<file path="config.mk">
export PLATFORM = ihp-sg13g2
export DESIGN_NAME = icache
export DESIGN_NICKNAME = d
export VERILOG_FILES = /design/src/rtl/cpu_types_pkg.sv /design/src/rtl/icache.sv
export SDC_FILE = /design/constraint.sdc
export NUM_CORES = 1
export LEC_CHECK = 0
export BUFFER_PORTS_ARGS = -buffer_cell sg13g2_buf_2
export CORE_ASPECT_RATIO = 1.5
export CORE_UTILIZATION = 60
export CTS_CLUSTER_SIZE = 7
export DETAILED_ROUTE_END_ITERATION = 8
export PLACE_DENSITY_LB_ADDON = 0.1
export SLEW_MARGIN = 20
export SYNTH_ARGS = -nofsm -noshare
export SYNTH_HDL_FRONTEND = slang
export SYNTH_SLANG_ARGS = --single-unit
</file>
<file path="constraint.sdc">
create_clock -name CLK -period 3 [get_ports CLK]
set_input_delay 0.6 -clock CLK [delete_from_list [all_inputs] [get_ports CLK]]
set_output_delay 0.6 -clock CLK [all_outputs]
set_load 0.02 [all_outputs]
</file>
<file path="src/rtl/cpu_types_pkg.sv">
// +------------------------------------------------------------------+
// | cpu_types_pkg                                                    |
// | Shared CPU word type and instruction-cache address field layout. |
// | Revision: 1.0                                                    |
// +------------------------------------------------------------------+
`default_nettype none

package cpu_types_pkg;

    typedef logic [31:0] word_t;

    localparam int ITAG_W = 26;
    localparam int IIDX_W = 4;
    localparam int IBYT_W = 2;

    typedef struct packed {
        logic [ITAG_W-1:0] tag;
        logic [IIDX_W-1:0] idx;
        logic [IBYT_W-1:0] bytoff;
    } icachef_t;

endpackage

`default_nettype wire

</file>
<file path="src/rtl/icache.sv">
// +------------------------------------------------------------------+
// | icache                                                           |
// | Direct-mapped, one-word-per-frame, read-only instruction cache.  |
// | Revision: 1.0                                                    |
// +------------------------------------------------------------------+
`default_nettype none

module icache
    import cpu_types_pkg::*;
#(
    parameter int ISETS = 16
) (
    input  logic  CLK,
    input  logic  nRST,
    input  logic  imemREN,
    input  word_t imemaddr,
    output logic  ihit,
    output word_t imemload,
    output logic  iREN,
    output word_t iaddr,
    input  logic  iwait,
    input  word_t iload
);

    localparam int IDX_W = $clog2(ISETS);
    localparam int TAG_W = 30 - IDX_W;

    localparam logic [0:0] IDLE  = 1'b0;
    localparam logic [0:0] FETCH = 1'b1;

    logic [0:0]       state_q, state_d;
    logic [29:0]      maddr_q, maddr_d;
    logic [ISETS-1:0] valid_q;
    logic [TAG_W-1:0] tag_q  [ISETS];
    word_t            data_q [ISETS];

    logic [IDX_W-1:0] w_idx;
    logic [TAG_W-1:0] w_tag;
    logic [IDX_W-1:0] w_midx;
    logic [TAG_W-1:0] w_mtag;
    logic             w_hit;
    logic             w_fill;
    logic             w_unused_offset;

    assign w_idx  = imemaddr[IDX_W+1:2];
    assign w_tag  = imemaddr[31:IDX_W+2];
    assign w_midx = maddr_q[IDX_W-1:0];
    assign w_mtag = maddr_q[29:IDX_W];

    // Byte offset never affects lookup: every frame holds one whole word.
    assign w_unused_offset = ^imemaddr[1:0];

    assign w_hit  = imemREN && (state_q == IDLE) && valid_q[w_idx] && (tag_q[w_idx] == w_tag);
    assign w_fill = (state_q == FETCH) && !iwait;

    assign ihit     = w_hit;
    assign imemload = w_hit ? data_q[w_idx] : '0;
    assign iREN     = (state_q == FETCH);
    assign iaddr    = (state_q == FETCH) ? {maddr_q, 2'b00} : '0;

    always_comb begin
        state_d = state_q;
        maddr_d = maddr_q;
        if (state_q == IDLE) begin
            if (imemREN && !w_hit) begin
                state_d = FETCH;
                maddr_d = imemaddr[31:2];
            end
        end else begin
            // Fill runs to completion regardless of what the datapath does now.
            if (!iwait) begin
                state_d = IDLE;
            end
        end
    end

    always_ff @(posedge CLK) begin
        if (!nRST) begin
            state_q <= IDLE;
            maddr_q <= '0;
            valid_q <= '0;
        end else begin
            state_q <= state_d;
            maddr_q <= maddr_d;
            if (w_fill) begin
                valid_q[w_midx] <= 1'b1;
            end
        end
    end

    // Tag/data need no reset; a fill pending at reset is dropped here.
    always_ff @(posedge CLK) begin
        if (nRST && w_fill) begin
            tag_q[w_midx]  <= w_mtag;
            data_q[w_midx] <= iload;
        end
    end

endmodule

`default_nettype wire

</file>
==> Yosys cells after proc, flatten, opt, wreduce, memory -nomap -nowiden <==
Memories as Yosys holds them, arrays and structs flattened.
Index checks and enable logic that the tools add are counted.
{ "op_classes": {"magnitude_cmp": 3, "n_bitwise": 2, "muxes": 11, "n_reduce_logical": 10, "n_eq_ne": 1} }
{ "ops": {"columns": ["op", "n"], "rows": [
  ["$mux 32", 2],
  ["$eq 26x26->1", 1],
  ["$or 16x16->16", 1],
  ["$lt 4x5->1 const B", 2],
  ["$logic_and 1x1->1", 7],
  ["$mux 1", 7],
  ["$bmux 1 s4", 1],
  ["$demux 1 s4", 1],
  ["$ge 4x1->1 const B", 1],
  ["$logic_not 1->1", 2],
  ["$reduce_and 2->1", 1],
  ["$not 1->1", 1]
]} }
{ "totals": {"mem_count": 2, "mem_bits_rw": 928, "elab_cells": 32, "out_inout_bits": 66, "input_bits": 68, "register_bits": 47} }
{ "mem_list": {"columns": ["name", "depth", "word_bits", "read_ports", "rd_clocked_by_memory_dff", "wr", "line", "source"], "rows": [
  ["data_q", 16, 32, 1, 0, 1, "icache.sv:35", "word_t data_q [ISETS];"],
  ["tag_q", 16, 26, 1, 0, 1, "icache.sv:34", "logic [TAG_W-1:0] tag_q [ISETS];"]
]} }

==> Logic depth before layout (Yosys ltp) <==
Gate-level depths: netlist (run 1).
{ "depth": {"depth_word": 8, "depth_mapped": 16} }

==> Worst setup path after synthesis (run 1) <==
OpenSTA, ideal clock, no wires.
{ "synth_timing": {"path_kind": "input -> output", "from": "input imemaddr[4]", "to": "output imemload[10]", "arrival_ps": 2264, "path_stages": 14, "slack_ps": 136, "n_path_buf": 6, "required_ps": 2400, "cell_sequence": "buf_8 > buf_16 > buf_16 > mux4_1 > mux4_1 > xor2_1 > nor2_1 > nand4_1 > or4_1 > or4_1 > buf_4 > buf_8 > buf_4 > nor2b_1"} }
{ "synth_between": {"elab_chain_len": 5} }
{ "synth_lines": {"columns": ["element", "line", "source"], "rows": [
  ["from (decl)", "icache.sv:16", "input word_t imemaddr,"],
  ["parallel branches: the longest is 4 deep, another holds $mem_v2 16x26", null, null],
  ["$mux 32 *", "icache.sv:57", "assign imemload = w_hit ? data_q[w_idx] : '0;"],
  ["to (decl)", "icache.sv:18", "output word_t imemload,"]
]} }
Every way passes the cells marked *. The select of a mux whose other input is x is not followed.

==> Final worst setup path (run 1) <==
{ "layout_timing": {"from": "input imemaddr[3]", "to": "output imemload[6]"} }
Same word-level chain as after synthesis.

==> summary.md, run 1 <==
| Metric | Value |
|---|---|
| Max-fanout violation count | 1 |
| Syn Inst Count | ~2900 |
| Maximum frequency from static timing analysis | 0.307 GHz |
| Average cell area after synthesis | 28.4 um^2 |
| Vertical extent of the die | 488 um |
| Clk Tree Root Cell | sg13g2_buf_16 |
| Last weighted congestion value of the routability-driven placer | ~0.47 |
| I/O Buffers | 129 |
| Post-route DRC violation count | 0 |
| Max-cap violations | 0 |
| Launching element type of the critical path | input port |
| Share of layout cells above drive strength 1 | a little under an eighth |
| Top fanout value on the critical path | 8 |
| Clock group share of total power | 40.7% |
| Initial antenna violation count | 1 |
| Worst path required time | about 2.4 ns |
| Drt total wl | 164000 um |
| Antenna diodes | 0 |
| Switching fraction of total power | between 15 and 20% |
| Most used flip-flop cell after synthesis | sg13g2_dfrbpq_1 |
| Arrival time at the worst endpoint | between 2 and 3 ns |
| Total global-route track usage | between 10% and 20% |
| PwrDens | about 340 nW/um^2 |
| Worst supply voltage drop on vdd | 9440 uV |
| Power after layout | between 30000 and 40000 uW |
| Per-cell routed wire length | roughly 37 um |
| CTS clk-pin slew, worst paths | 0.02 ns |
| Global-route wire length before repair | about 240000 um |
| Sequential-to-total area share from yosys stat | 58.1% |
| Sort of element at the end of the critical path | primary output |
| Clk Latency, worst-skew pair | between 0.4 and 0.5 ns |
| Area added between synthesis and finish | 23.8% |
| Number of endpoints failing setup at the final stage | 33 |
| Initial core utilization | between 60% and 70% |
| Fraction of power consumed by sequential logic | 54.3% |
| Number of global-route vias before repair | between 20000 and 30000 |
| Count of distinct cell types in the synthesized netlist | 34 |
| Metal4 routing resource usage after global routing | less than 1% |
| Initial DRC Count | about 1400 |
| H-tree levels | 5 |
| Setup slack of the critical path after layout | -0.260 ns |
| Final global-route overflow total | 0 |
| Hold buffer count at cts | 0 |
| Die X-Extent | about 340 um |
| HPWL after detailed placement | ~120000 um |
| Kind of path behind the tightest hold check | reg -> reg |
| Violations in the final reports | fanout limit, setup timing |
| Post-route clock period utilization | 109% |
| Vias/cell | ~6.2 |
| Count of pins on the block boundary | about 130 |
| Tightest Pin Transition | 0.561 ns |
| Die Area | between 150000 and 200000 um^2 |
| Placement-stage cell area | a little over 90000 um^2 |
| Number of storage elements in the synthesis netlist | roughly 980 |
| Pre-CTS setup slack | -0.462 ns |
| DR vias | approximately 27000 |
| Cell area after layout | 102000 um^2 |
| Global routing usage on Metal2 | approximately a third |
| Reported net switching power | 5280 uW |
| Status | complete, but fails checks |
| Internal Dissipation | just under 30000 uW |
| Number of warnings issued by yosys | 1 |
| Number of CTS-inserted buffers | 189 |
| Static Leakage | 2.95 uW |
| Clk sink count | ~1000 |
| Highest-count cells in the layout ignoring fill and taps | 975 x sg13g2_dfrbpq_1, 975 x sg13g2_tiehi, 973 x sg13g2_mux2_1 |
| TritonRoute pass-1 iters | 5 |
| Type of the setup path with the least slack | in -> out |
| Antenna Violating Nets Remaining | 0 |
| Post-route minimum period | about 3.3 ns |
| Cell Rows | approximately 120 |
| Post-synthesis instance area | roughly 82000 um^2 |
| Maximum clock path buffer count | 4 |
| Setup repair after global routing missed its margin | yes |
| Count of final max-slew check failures | 0 |
| Pin count of the biggest net entering global routing | 17 |
| GRT busiest layer | Metal2 |
| Headroom to the max-slew limit | between 70 and 80% |
| Relative contribution of combinational cells to total power | roughly 5.0% |
| Worst setup skew after layout | a little over 0.02 ns |
| Clock tree from TritonCTS | built |
| Core area | ~140000 um^2 |
| Filler Cell Count | approximately 5000 |
| Metal3 demand-to-capacity share in global routing | approximately 20% |
| Hold Fails Final Rpt | 0 |
| Number of nets in the layout | 4422 |
| Tap cells | 0 |
-- per-stage QoR --
stage	instances	hold WS (ns)	util, %	TNS [ns]
final	4365	0.314	75.0	-7.93
after detailed placement	4155	0.306	67.7	-18.92
after global routing	4365	0.277	75.0	-11.61
after global placement	4155	0.299	67.7	-18.02
after floorplan	3869	0.291	-	0
after CTS	4365	0.290	75.0	-8.06
-- power groups by stage --
stage	combinational, uW	clock (uW)	sequential [uW]
floorplan	1340	0	18800
global placement	1620	0	18800
detailed placement	1650	0	18900
CTS	1700	14100	18700
global route	1860	14600	18800
finish	1730	14100	18800
-- cells by family (layout without fill, tap and decap cells) --
family	after synthesis	in the layout	synth area share [%]
buffers and inverters	356	852	4.10
other	2	977	0.0177
flip-flops	975	975	58.1
AND/OR/NAND/NOR	217	217	2.41
XOR/XNOR	26	26	0.459
AO/OA/AOI/OAI	78	78	0.998
multiplexers	1240	1240	33.9
-- sequential cells by signal, indices dropped and copies added (netlist names) --
register / flops
tag_q: 416
data_q: 512
iREN: 1
valid_q: 16
maddr_q: 30
-- repair_timing --
item | CTS | global route
endpoints found under the setup margin | 33 | 33
gates resized for setup | 65 | 13
pin swaps | 17 | 4
setup buffers | 10 | 0
-- layout make-up --
cell class / count / area [um^2] / area share (%)
flip-flops and latches: 975 / 47800 / 47.0
tie cells: 977 / 7090 / 6.97
clock buffers: 202 / 9160 / 9.01
inverters: 12 / 87.1 / 0.0856
repair buffers: 638 / 6530 / 6.42
multi-input cells: 1561 / 31100 / 30.6
-- critical path, stage by stage --
cell             delay, ns
sg13g2_buf_2          0.07
sg13g2_buf_16         0.08
sg13g2_buf_4          0.13
sg13g2_buf_8          0.11
sg13g2_buf_2          0.10
sg13g2_mux4_1         0.11
sg13g2_and2_1         0.11
sg13g2_a21oi_1        0.04
sg13g2_a221oi_1       0.21
sg13g2_buf_2          0.15
sg13g2_xnor2_1        0.10
sg13g2_nand4_1        0.14
sg13g2_or4_1          0.31
sg13g2_buf_8          0.13
sg13g2_buf_16         0.09
sg13g2_nor2b_1        0.06
sg13g2_buf_2          0.10
-- metal layers --
| metal | vias to the layer above | wire length [um] |
|---|---|---|
| Metal3 | 465 | 68100 |
| Metal1 | 13690 | - |
| Metal5 | - | 48 |
| Metal2 | 13116 | 91200 |
| Metal4 | 6 | 4180 |
-- path summary, 6_finish.rpt --
check / startpoint / to / slack [ns] / depth (start not counted)
worst min-delay path: valid_q[6] / valid_q[6] / 0.31 / 1
worst max-delay path: imemaddr[3] / imemload[6] / -0.26 / 17
worst min register to register: valid_q[6] / valid_q[6] / 0.31 / 1
worst max register to register: tag_q[12][22] / maddr_q[5] / 0.48 / 16
-- Yosys cell counts, drive strengths merged, types with 12 or more instances --
cell type,count,area [um^2]
mux2,973,17700
inv,12,74.4
mux4,267,10200
nand4,38,414
o21ai,37,336
nor2b,38,345
nand2,44,319
a21o,18,229
buf,344,3300
dfrbpq,975,47800
and2,37,336
nor2,22,160
xnor2,17,247
Power figures use the tool's default switching activity.
==> run 2: changes to the inputs <==
--- a/config.mk
+++ b/config.mk
@@ -5,11 +5,11 @@
 export SDC_FILE = /design/constraint.sdc
 export NUM_CORES = 1
 export LEC_CHECK = 0
-export BUFFER_PORTS_ARGS = -buffer_cell sg13g2_buf_2
 export CORE_ASPECT_RATIO = 1.5
 export CORE_UTILIZATION = 60
 export CTS_CLUSTER_SIZE = 7
 export DETAILED_ROUTE_END_ITERATION = 8
+export DONT_BUFFER_PORTS = 1
 export PLACE_DENSITY_LB_ADDON = 0.1
 export SLEW_MARGIN = 20
 export SYNTH_ARGS = -nofsm -noshare
==> run 2 against run 1 <==
The run still ends with fanout limit, setup timing unresolved. Fmax decreased by 9.0%. Critical path type unchanged. Total power decreased by 1.0%. Die area unchanged. Combinational power decreased by 21%. Largest cell class unchanged. Sequential share of layout area increased by 1.5 points. Register-to-register slack got worse by 0.04 ns. Count of clock-buffer cells in the layout unchanged. Global-route usage decreased by 0.49 points. Design area decreased by 3.2%. Critical endpoint is now imemload[31]. Via count decreased by 4.8%. Utilization decreased by 2.4 points.
==> summary.md, run 2 (synthesis results as in run 1) <==
| Metric | Value |
|---|---|
| Number of global-route vias before repair | 28402 (was 29559) |
| Global-route wire length before repair | 233000 um (was 242000 um) |
| CTS clk-pin slew, worst paths | 0.02 ns (about the same) |
| Metal3 demand-to-capacity share in global routing | 18.8% (was 19.4%) |
| Max-cap violations | 0 (unchanged) |
| Setup slack of the critical path after layout | -0.582 ns (was -0.260 ns) |
| PwrDens | 347 nW/um^2 (was 340 nW/um^2) |
| Area added between synthesis and finish | 19.9% (was 23.8%) |
| Cell Rows | 119 (unchanged) |
| Last weighted congestion value of the routability-driven placer | 0.469 (was 0.472) |
| Sort of element at the end of the critical path | primary output (unchanged) |
| Clock group share of total power | 41.1% (was 40.7%) |
| Cell area after layout | 98500 um^2 (was 102000 um^2) |
| Count of final max-slew check failures | 0 (unchanged) |
| Cell Count Post-Placement | 3866 (was 4155) |
| Initial DRC Count | 1290 (was 1406) |
| Clock tree from TritonCTS | built (unchanged) |
| Kind of path behind the tightest hold check | in -> reg (was reg -> reg) |
| Final global-route overflow total | 0 (unchanged) |
| Clk sink count | 975 (unchanged) |
| Headroom to the max-slew limit | 63.6% (was 77.6%) |
| Global routing usage on Metal2 | 31.3% (was 32.7%) |
| Reported net switching power | 5010 uW (was 5280 uW) |
| Clk Tree Root Cell | sg13g2_buf_16 (unchanged) |
| Largest register by flop count | data_q (unchanged) |
| Worst path required time | 2.40 ns (about the same) |
| Vertical extent of the die | 488 um (unchanged) |
| Relative contribution of combinational cells to total power | 4.0% (was 5.0%) |
| Clk Latency, worst-skew pair | 0.41 ns (about the same) |
| DR vias | 25955 (was 27277) |
| Pin count of the biggest net entering global routing | 244 (was 17) |
| Antenna diodes | 0 (unchanged) |
| HPWL after detailed placement | 108000 um (was 120000 um) |
| Launching element type of the critical path | input port (unchanged) |
| Highest-count cells in the layout ignoring fill and taps | 975 x sg13g2_dfrbpq_1, 975 x sg13g2_tiehi, 973 x sg13g2_mux2_1 (unchanged) |
| Per-cell routed wire length | 38.7 um (was 37.5 um) |
| Violations in the final reports | fanout limit, setup timing (unchanged) |
| Arrival time at the worst endpoint | 2.98 ns (was 2.66 ns) |
| Die X-Extent | 337 um (unchanged) |
| Maximum clock path buffer count | 4 (unchanged) |
| I/O Buffers | 0 (was 129) |
| Max-fanout violation count | 1 (unchanged) |
| Fraction of power consumed by sequential logic | 54.8% (was 54.3%) |
| Initial antenna violation count | 2 (was 1) |
| Count of pins on the block boundary | 134 (unchanged) |
| Initial core utilization | 60.6% (unchanged) |
| Count of placed standard cells in the final layout, fillers left out | 4074 (was 4365) |
| Hold Fails Final Rpt | 0 (unchanged) |
| Number of CTS-inserted buffers | 189 (unchanged) |
| Worst supply voltage drop on vdd | 9370 uV (was 9440 uV) |
| Drt total wl | 157000 um (was 164000 um) |
| Hold buffer count at cts | 0 (unchanged) |
| Top fanout value on the critical path | 194 (was 8) |
| Max reg flops | 512 (unchanged) |
| Post-route minimum period | 3.58 ns (was 3.26 ns) |
| Number of endpoints failing setup at the final stage | 63 (was 33) |
| Post-route DRC violation count | 0 (unchanged) |
| Worst setup skew after layout | 0.0120 ns (was 0.0205 ns) |
| Total global-route track usage | 12.4% (was 12.9%) |
| Number of nets in the layout | 4131 (was 4422) |
| TritonRoute pass-1 iters | 5 (unchanged) |
| Internal Dissipation | 29200 uW (was 29300 uW) |
| Vias/cell | 6.37 (was 6.25) |
| Placement-stage cell area | 89000 um^2 (was 91800 um^2) |
| Post-route clock period utilization | 119% (was 109%) |
| Metal4 routing resource usage after global routing | 0.503% (was 0.536%) |
| Share of layout cells above drive strength 1 | 8.42% (was 11.7%) |
| Type of the setup path with the least slack | in -> out (unchanged) |
| Tightest Pin Transition | 0.913 ns (was 0.561 ns) |
| GRT busiest layer | Metal2 (unchanged) |
| Largest registers | data_q x512, tag_q x416, maddr_q x30 (unchanged) |
| Status | complete, but fails checks (unchanged) |
| Static Leakage | 3.08 uW (was 2.95 uW) |
| Maximum frequency from static timing analysis | 0.279 GHz (was 0.307 GHz) |
| Core area | 136000 um^2 (unchanged) |
| Filler Cell Count | 5176 (was 4961) |
| Die Area | 165000 um^2 (unchanged) |
| H-tree levels | 5 (unchanged) |
| WHS | 0.294 ns (was 0.314 ns) |
| Setup repair after global routing missed its margin | yes (unchanged) |
| Switching fraction of total power | 14.6% (was 15.3%) |
| Tap cells | 0 (unchanged) |
| Antenna Violating Nets Remaining | 0 (unchanged) |
[run 2: changes by cell type in the layout (fill, tap and decap cells not counted), sizes merged]
cell,delta
buf,-291
[run 2: power groups by stage]
stage | Combinational (uW) | Sequential (uW) | Clock [uW]
6_report | 1370 | 18800 | 14100
5_1_grt | 1520 | 18800 | 14600
4_1_cts | 1380 | 18700 | 14100
3_5_place_dp | 1370 | 18900 | 0
3_3_place_gp | 1350 | 18800 | 0
2_1_floorplan | 1340 | 18800 | 0
[run 2: worst paths after layout]
kind	start	to	slack, ns	depth (start not counted)
setup / recovery	imemaddr[2]	imemload[31]	-0.58	12
hold reg to reg	valid_q[2]	valid_q[2]	0.31	1
setup reg to reg	tag_q[3][22]	maddr_q[20]	0.44	14
hold / removal	imemaddr[25]	maddr_q[23]	0.29	2
[run 2: area by class of cell]
class | instances | area, um^2 | share of cell area (%)
flip-flops and latches | 975 | 47800 | 48.5
multi-input cells | 1561 | 31100 | 31.5
clock buffers | 202 | 9160 | 9.30
tie cells | 977 | 7090 | 7.20
repair buffers | 347 | 3330 | 3.38
inverters | 12 | 76.2 | 0.0774
[run 2: through the flow]
stage	total power [uW]	utilization, %	setup WS (ns)	TNS [ns]
floorplan	20100	-	0.136	0
global placement	20200	65.6	-1.22	-71.91
detailed placement	20200	65.6	-1.30	-76.38
CTS	34200	72.5	-0.924	-36.44
global route	34900	72.6	-1.17	-54.41
finish	34200	72.6	-0.582	-18.71
[run 2: routing by layer]
layer	wire length, um	vias to the layer above
Metal5	4	-
Metal4	3950	2
Metal3	65500	446
Metal2	88000	12421
Metal1	-	13086
[run 2: worst max-delay path: stages]
cell            delay [ns]
sg13g2_inv_4          0.09
sg13g2_buf_1          0.13
sg13g2_buf_8          0.12
sg13g2_mux2_1         0.17
sg13g2_xnor2_1        0.25
sg13g2_nand4_1        0.31
sg13g2_or4_1          0.24
sg13g2_or4_1          0.21
sg13g2_buf_8          0.13
sg13g2_buf_1          0.08
sg13g2_nor2b_2        0.10
sg13g2_buf_8          0.11
[run 2: what timing repair did]
item / CTS / global route
setup endpoints to repair: 64 / 64
hold endpoints to repair: 0 / 0
setup buffers: 4 / 3
resized for setup: 25 / 16
pin swaps: 11 / 13
==> run 3: changes to the inputs <==
--- a/config.mk
+++ b/config.mk
@@ -5,7 +5,7 @@
 export SDC_FILE = /design/constraint.sdc
 export NUM_CORES = 1
 export LEC_CHECK = 0
-export CORE_ASPECT_RATIO = 1.5
+export CORE_ASPECT_RATIO = 2
 export CORE_UTILIZATION = 60
 export CTS_CLUSTER_SIZE = 7
 export DETAILED_ROUTE_END_ITERATION = 8
==> run 3 against run 2 <==
The flow still finishes with violations (fanout limit, setup timing). Sequential power about the same. Design area up 0.63%. Largest power group unchanged. Die area up 0.63%.
==> summary.md, run 3 (synthesis results as in run 1) <==
| Metric | Value |
|---|---|
| CTS clk-pin slew, worst paths | 0.02 ns (about the same) |
| Area added between synthesis and finish | 20.6% (was 19.9%) |
| Maximum frequency from static timing analysis | 0.292 GHz (was 0.279 GHz) |
| Sort of element at the end of the critical path | primary output (unchanged) |
| Vertical extent of the die | 558 um (was 488 um) |
| Clk Tree Root Cell | sg13g2_buf_16 (unchanged) |
| Global-route wire length before repair | 238000 um (was 233000 um) |
| Number of endpoints failing setup at the final stage | 33 (was 63) |
| H-tree levels | 5 (unchanged) |
| Cell family with the largest share of critical-path delay | buffers and inverters (was simple AND/OR/NAND/NOR gates) |
| Antenna Violating Nets Remaining | 0 (unchanged) |
| Arrival time at the worst endpoint | 2.83 ns (was 2.98 ns) |
| Count of final max-slew check failures | 0 (unchanged) |
| Cell at the slowest stage of the critical path | sg13g2_buf_1 (was sg13g2_nand4_1) |
| Depth of the most critical reg-to-reg path | 17 (was 14) |
| Tightest Pin Transition | 0.686 ns (was 0.913 ns) |
| DR vias | 26553 (was 25955) |
| Last weighted congestion value of the routability-driven placer | 0.489 (was 0.469) |
| Count of pins on the block boundary | 134 (unchanged) |
| Initial DRC Count | 1389 (was 1290) |
| Type of the setup path with the least slack | in -> out (unchanged) |
| Clk Latency, worst-skew pair | 0.42 ns (was 0.41 ns) |
| Maximum clock path buffer count | 4 (unchanged) |
| Placement-stage cell area | 88900 um^2 (was 89000 um^2) |
| Max reg flops | 512 (unchanged) |
| Die X-Extent | 297 um (was 337 um) |
| Drt total wl | 164000 um (was 157000 um) |
| Status | complete, but fails checks (unchanged) |
| Capturing point of the worst reg2reg path | maddr_q[26] (was maddr_q[20]) |
| Top fanout value on the critical path | 62 (was 194) |
| PwrDens | 346 nW/um^2 (was 347 nW/um^2) |
| Hold Fails Final Rpt | 0 (unchanged) |
| Setup slack of the critical path after layout | -0.426 ns (was -0.582 ns) |
| Worst path required time | 2.40 ns (about the same) |
| Cell mode on critical path | sg13g2_buf_1 (was sg13g2_buf_8) |
| Highest-count cells in the layout ignoring fill and taps | 975 x sg13g2_dfrbpq_1, 975 x sg13g2_tiehi, 972 x sg13g2_mux2_1 (was 975 x sg13g2_dfrbpq_1, 975 x sg13g2_tiehi, 973 x sg13g2_mux2_1) |
| Largest registers | data_q x512, tag_q x416, maddr_q x30 (unchanged) |
| Antenna diodes | 0 (unchanged) |
| Per-cell routed wire length | 39.8 um (was 38.7 um) |
| Metal3 WL | 64200 um (was 65500 um) |
| Launching element type of the critical path | input port (unchanged) |
| Origin of the worst setup path | imemaddr[4] (was imemaddr[2]) |
| Core area | 136000 um^2 (about the same) |
| Clock tree from TritonCTS | built (unchanged) |
| Post-route clock period utilization | 114% (was 119%) |
| Cell Count Post-Placement | 3874 (was 3866) |
| Number of buffers and inverters on the critical path | 5 (was 6) |
| WHS | 0.289 ns (was 0.294 ns) |
| Headroom to the max-slew limit | 72.6% (was 63.6%) |
| HPWL after detailed placement | 110000 um (was 108000 um) |
| I/O Buffers | 0 (unchanged) |
| Final global-route overflow total | 0 (unchanged) |
| Worst r2r src | tag_q[3][5] (was tag_q[3][22]) |
| Worst supply voltage drop on vdd | 6740 uV (was 9370 uV) |
| Multi-input gate area in the final layout | 31100 um^2 (about the same) |
| Cell area after layout | 99100 um^2 (was 98500 um^2) |
| Count of placed standard cells in the final layout, fillers left out | 4116 (was 4074) |
| Timing endpoint of the critical path | imemload[4] (was imemload[31]) |
| Worst-case register-to-register setup slack | 0.44 ns (about the same) |
| Violations in the final reports | fanout limit, setup timing (unchanged) |
| Worst setup skew after layout | 0.0309 ns (was 0.0120 ns) |
| Number of global-route vias before repair | 28494 (was 28402) |
| Filler Cell Count | 5203 (was 5176) |
| Number of CTS-inserted buffers | 189 (unchanged) |
| Max-fanout violation count | 1 (unchanged) |
| Tap cells | 0 (unchanged) |
| Number of nets in the layout | 4173 (was 4131) |
| Post-route DRC violation count | 0 (unchanged) |
| Vias/cell | 6.45 (was 6.37) |
| Max-cap violations | 0 (unchanged) |
| Share of layout cells above drive strength 1 | 8.97% (was 8.42%) |
| Crit path depth | 8 (was 12) |
| Initial antenna violation count | 0 (was 2) |
| Post-route minimum period | 3.43 ns (was 3.58 ns) |
| Cell Rows | 138 (was 119) |
| Metal2 routed wirelength after detailed routing | 94500 um (was 88000 um) |
| Kind of path behind the tightest hold check | in -> reg (unchanged) |
| Setup repair after global routing missed its margin | yes (unchanged) |
| Die Area | 166000 um^2 (was 165000 um^2) |
| Pin count of the biggest net entering global routing | 195 (was 244) |
| Clk sink count | 975 (unchanged) |
| Flip-flop and latch area | 47800 um^2 (unchanged) |
| Initial core utilization | 60.3% (was 60.6%) |
| Maximum single-stage delay on the critical path | 0.47 ns (was 0.31 ns) |
| Static Leakage | 3.09 uW (was 3.08 uW) |
| Cell-by-cell trace of the critical path | buf_8 -> buf_1 -> buf_1 -> buf_1 -> mux4_1 -> mux4_1 -> nor2b_2 -> buf_2 (was inv_4 -> buf_1 -> buf_8 -> mux2_1 -> xnor2_1 -> nand4_1 -> or4_1 -> or4_1 -> buf_8 -> buf_1 -> nor2b_2 -> buf_8) |
| Routed Metal4 length | 4880 um (was 3950 um) |
| TritonRoute pass-1 iters | 5 (unchanged) |
| Total global-route track usage | 12.6% (was 12.4%) |
| Largest register by flop count | data_q (unchanged) |
## run 3: area by class of cell
class / count / area share [%]
tie cells: 977 / 7.15
clock buffers: 202 / 9.25
repair buffers: 389 / 3.94
flip-flops and latches: 975 / 48.2
multi-input cells: 1561 / 31.4
inverters: 12 / 0.0879
## run 3: what timing repair did
item,CTS,global route
setup buffers,1,5
hold buffers,0,0
endpoints found under the hold margin,0,0
gates cloned,5,0
setup endpoints to repair,64,64
pin swaps,6,14
resized for setup,27,66
## run 3: metrics by stage
step / util (%) / setup WS [ns] / setup TNS, ns / power, uW
2_1_floorplan: - / 0.136 / 0 / 20100
3_3_place_gp: 65.2 / -1.37 / -79.35 / 20200
3_5_place_dp: 65.2 / -1.41 / -82.24 / 20300
4_1_cts: 72.3 / -0.523 / -16.72 / 34300
5_1_grt: 72.8 / -0.732 / -29.01 / 35000
6_report: 72.8 / -0.426 / -13.01 / 34300
## run 3: how the worst min path moves through the flow
stage                  from  depth (start not counted)     endpoint
2_1_floorplan   valid_q[11]                          1  valid_q[11]
4_1_cts        imemaddr[28]                          2  maddr_q[26]
5_1_grt        imemaddr[28]                          2  maddr_q[26]
3_5_place_dp     valid_q[0]                          1   valid_q[0]
3_3_place_gp     valid_q[6]                          1   valid_q[6]
6_report       imemaddr[28]                          2  maddr_q[26]
## run 3: metal layers
metal / global-route usage [%] / share of wire, %
Metal2: 34.0 / 58
Metal3: 17.8 / 39
Metal4: 0.393 / 3.0
Metal5: 0 / 0.051
## run 3: worst register-to-register path: stages, from the launching register on
cell	delay, ns
sg13g2_dfrbpq_1	0.19
sg13g2_mux4_1	0.22
sg13g2_mux2_1	0.13
sg13g2_mux2_1	0.16
sg13g2_xnor2_1	0.10
sg13g2_buf_2	0.13
sg13g2_nand4_1	0.14
sg13g2_or4_1	0.23
sg13g2_or4_1	0.24
sg13g2_buf_8	0.11
sg13g2_buf_16	0.08
sg13g2_buf_16	0.08
sg13g2_buf_2	0.10
sg13g2_buf_16	0.08
sg13g2_and2_2	0.17
sg13g2_buf_8	0.12
sg13g2_buf_2	0.09
sg13g2_o21ai_1	0.08
## run 3: power breakdown
group          switching (uW)  internal (uW)
Sequential                252          18500
Clock                    4300           9780
Combinational             555            898
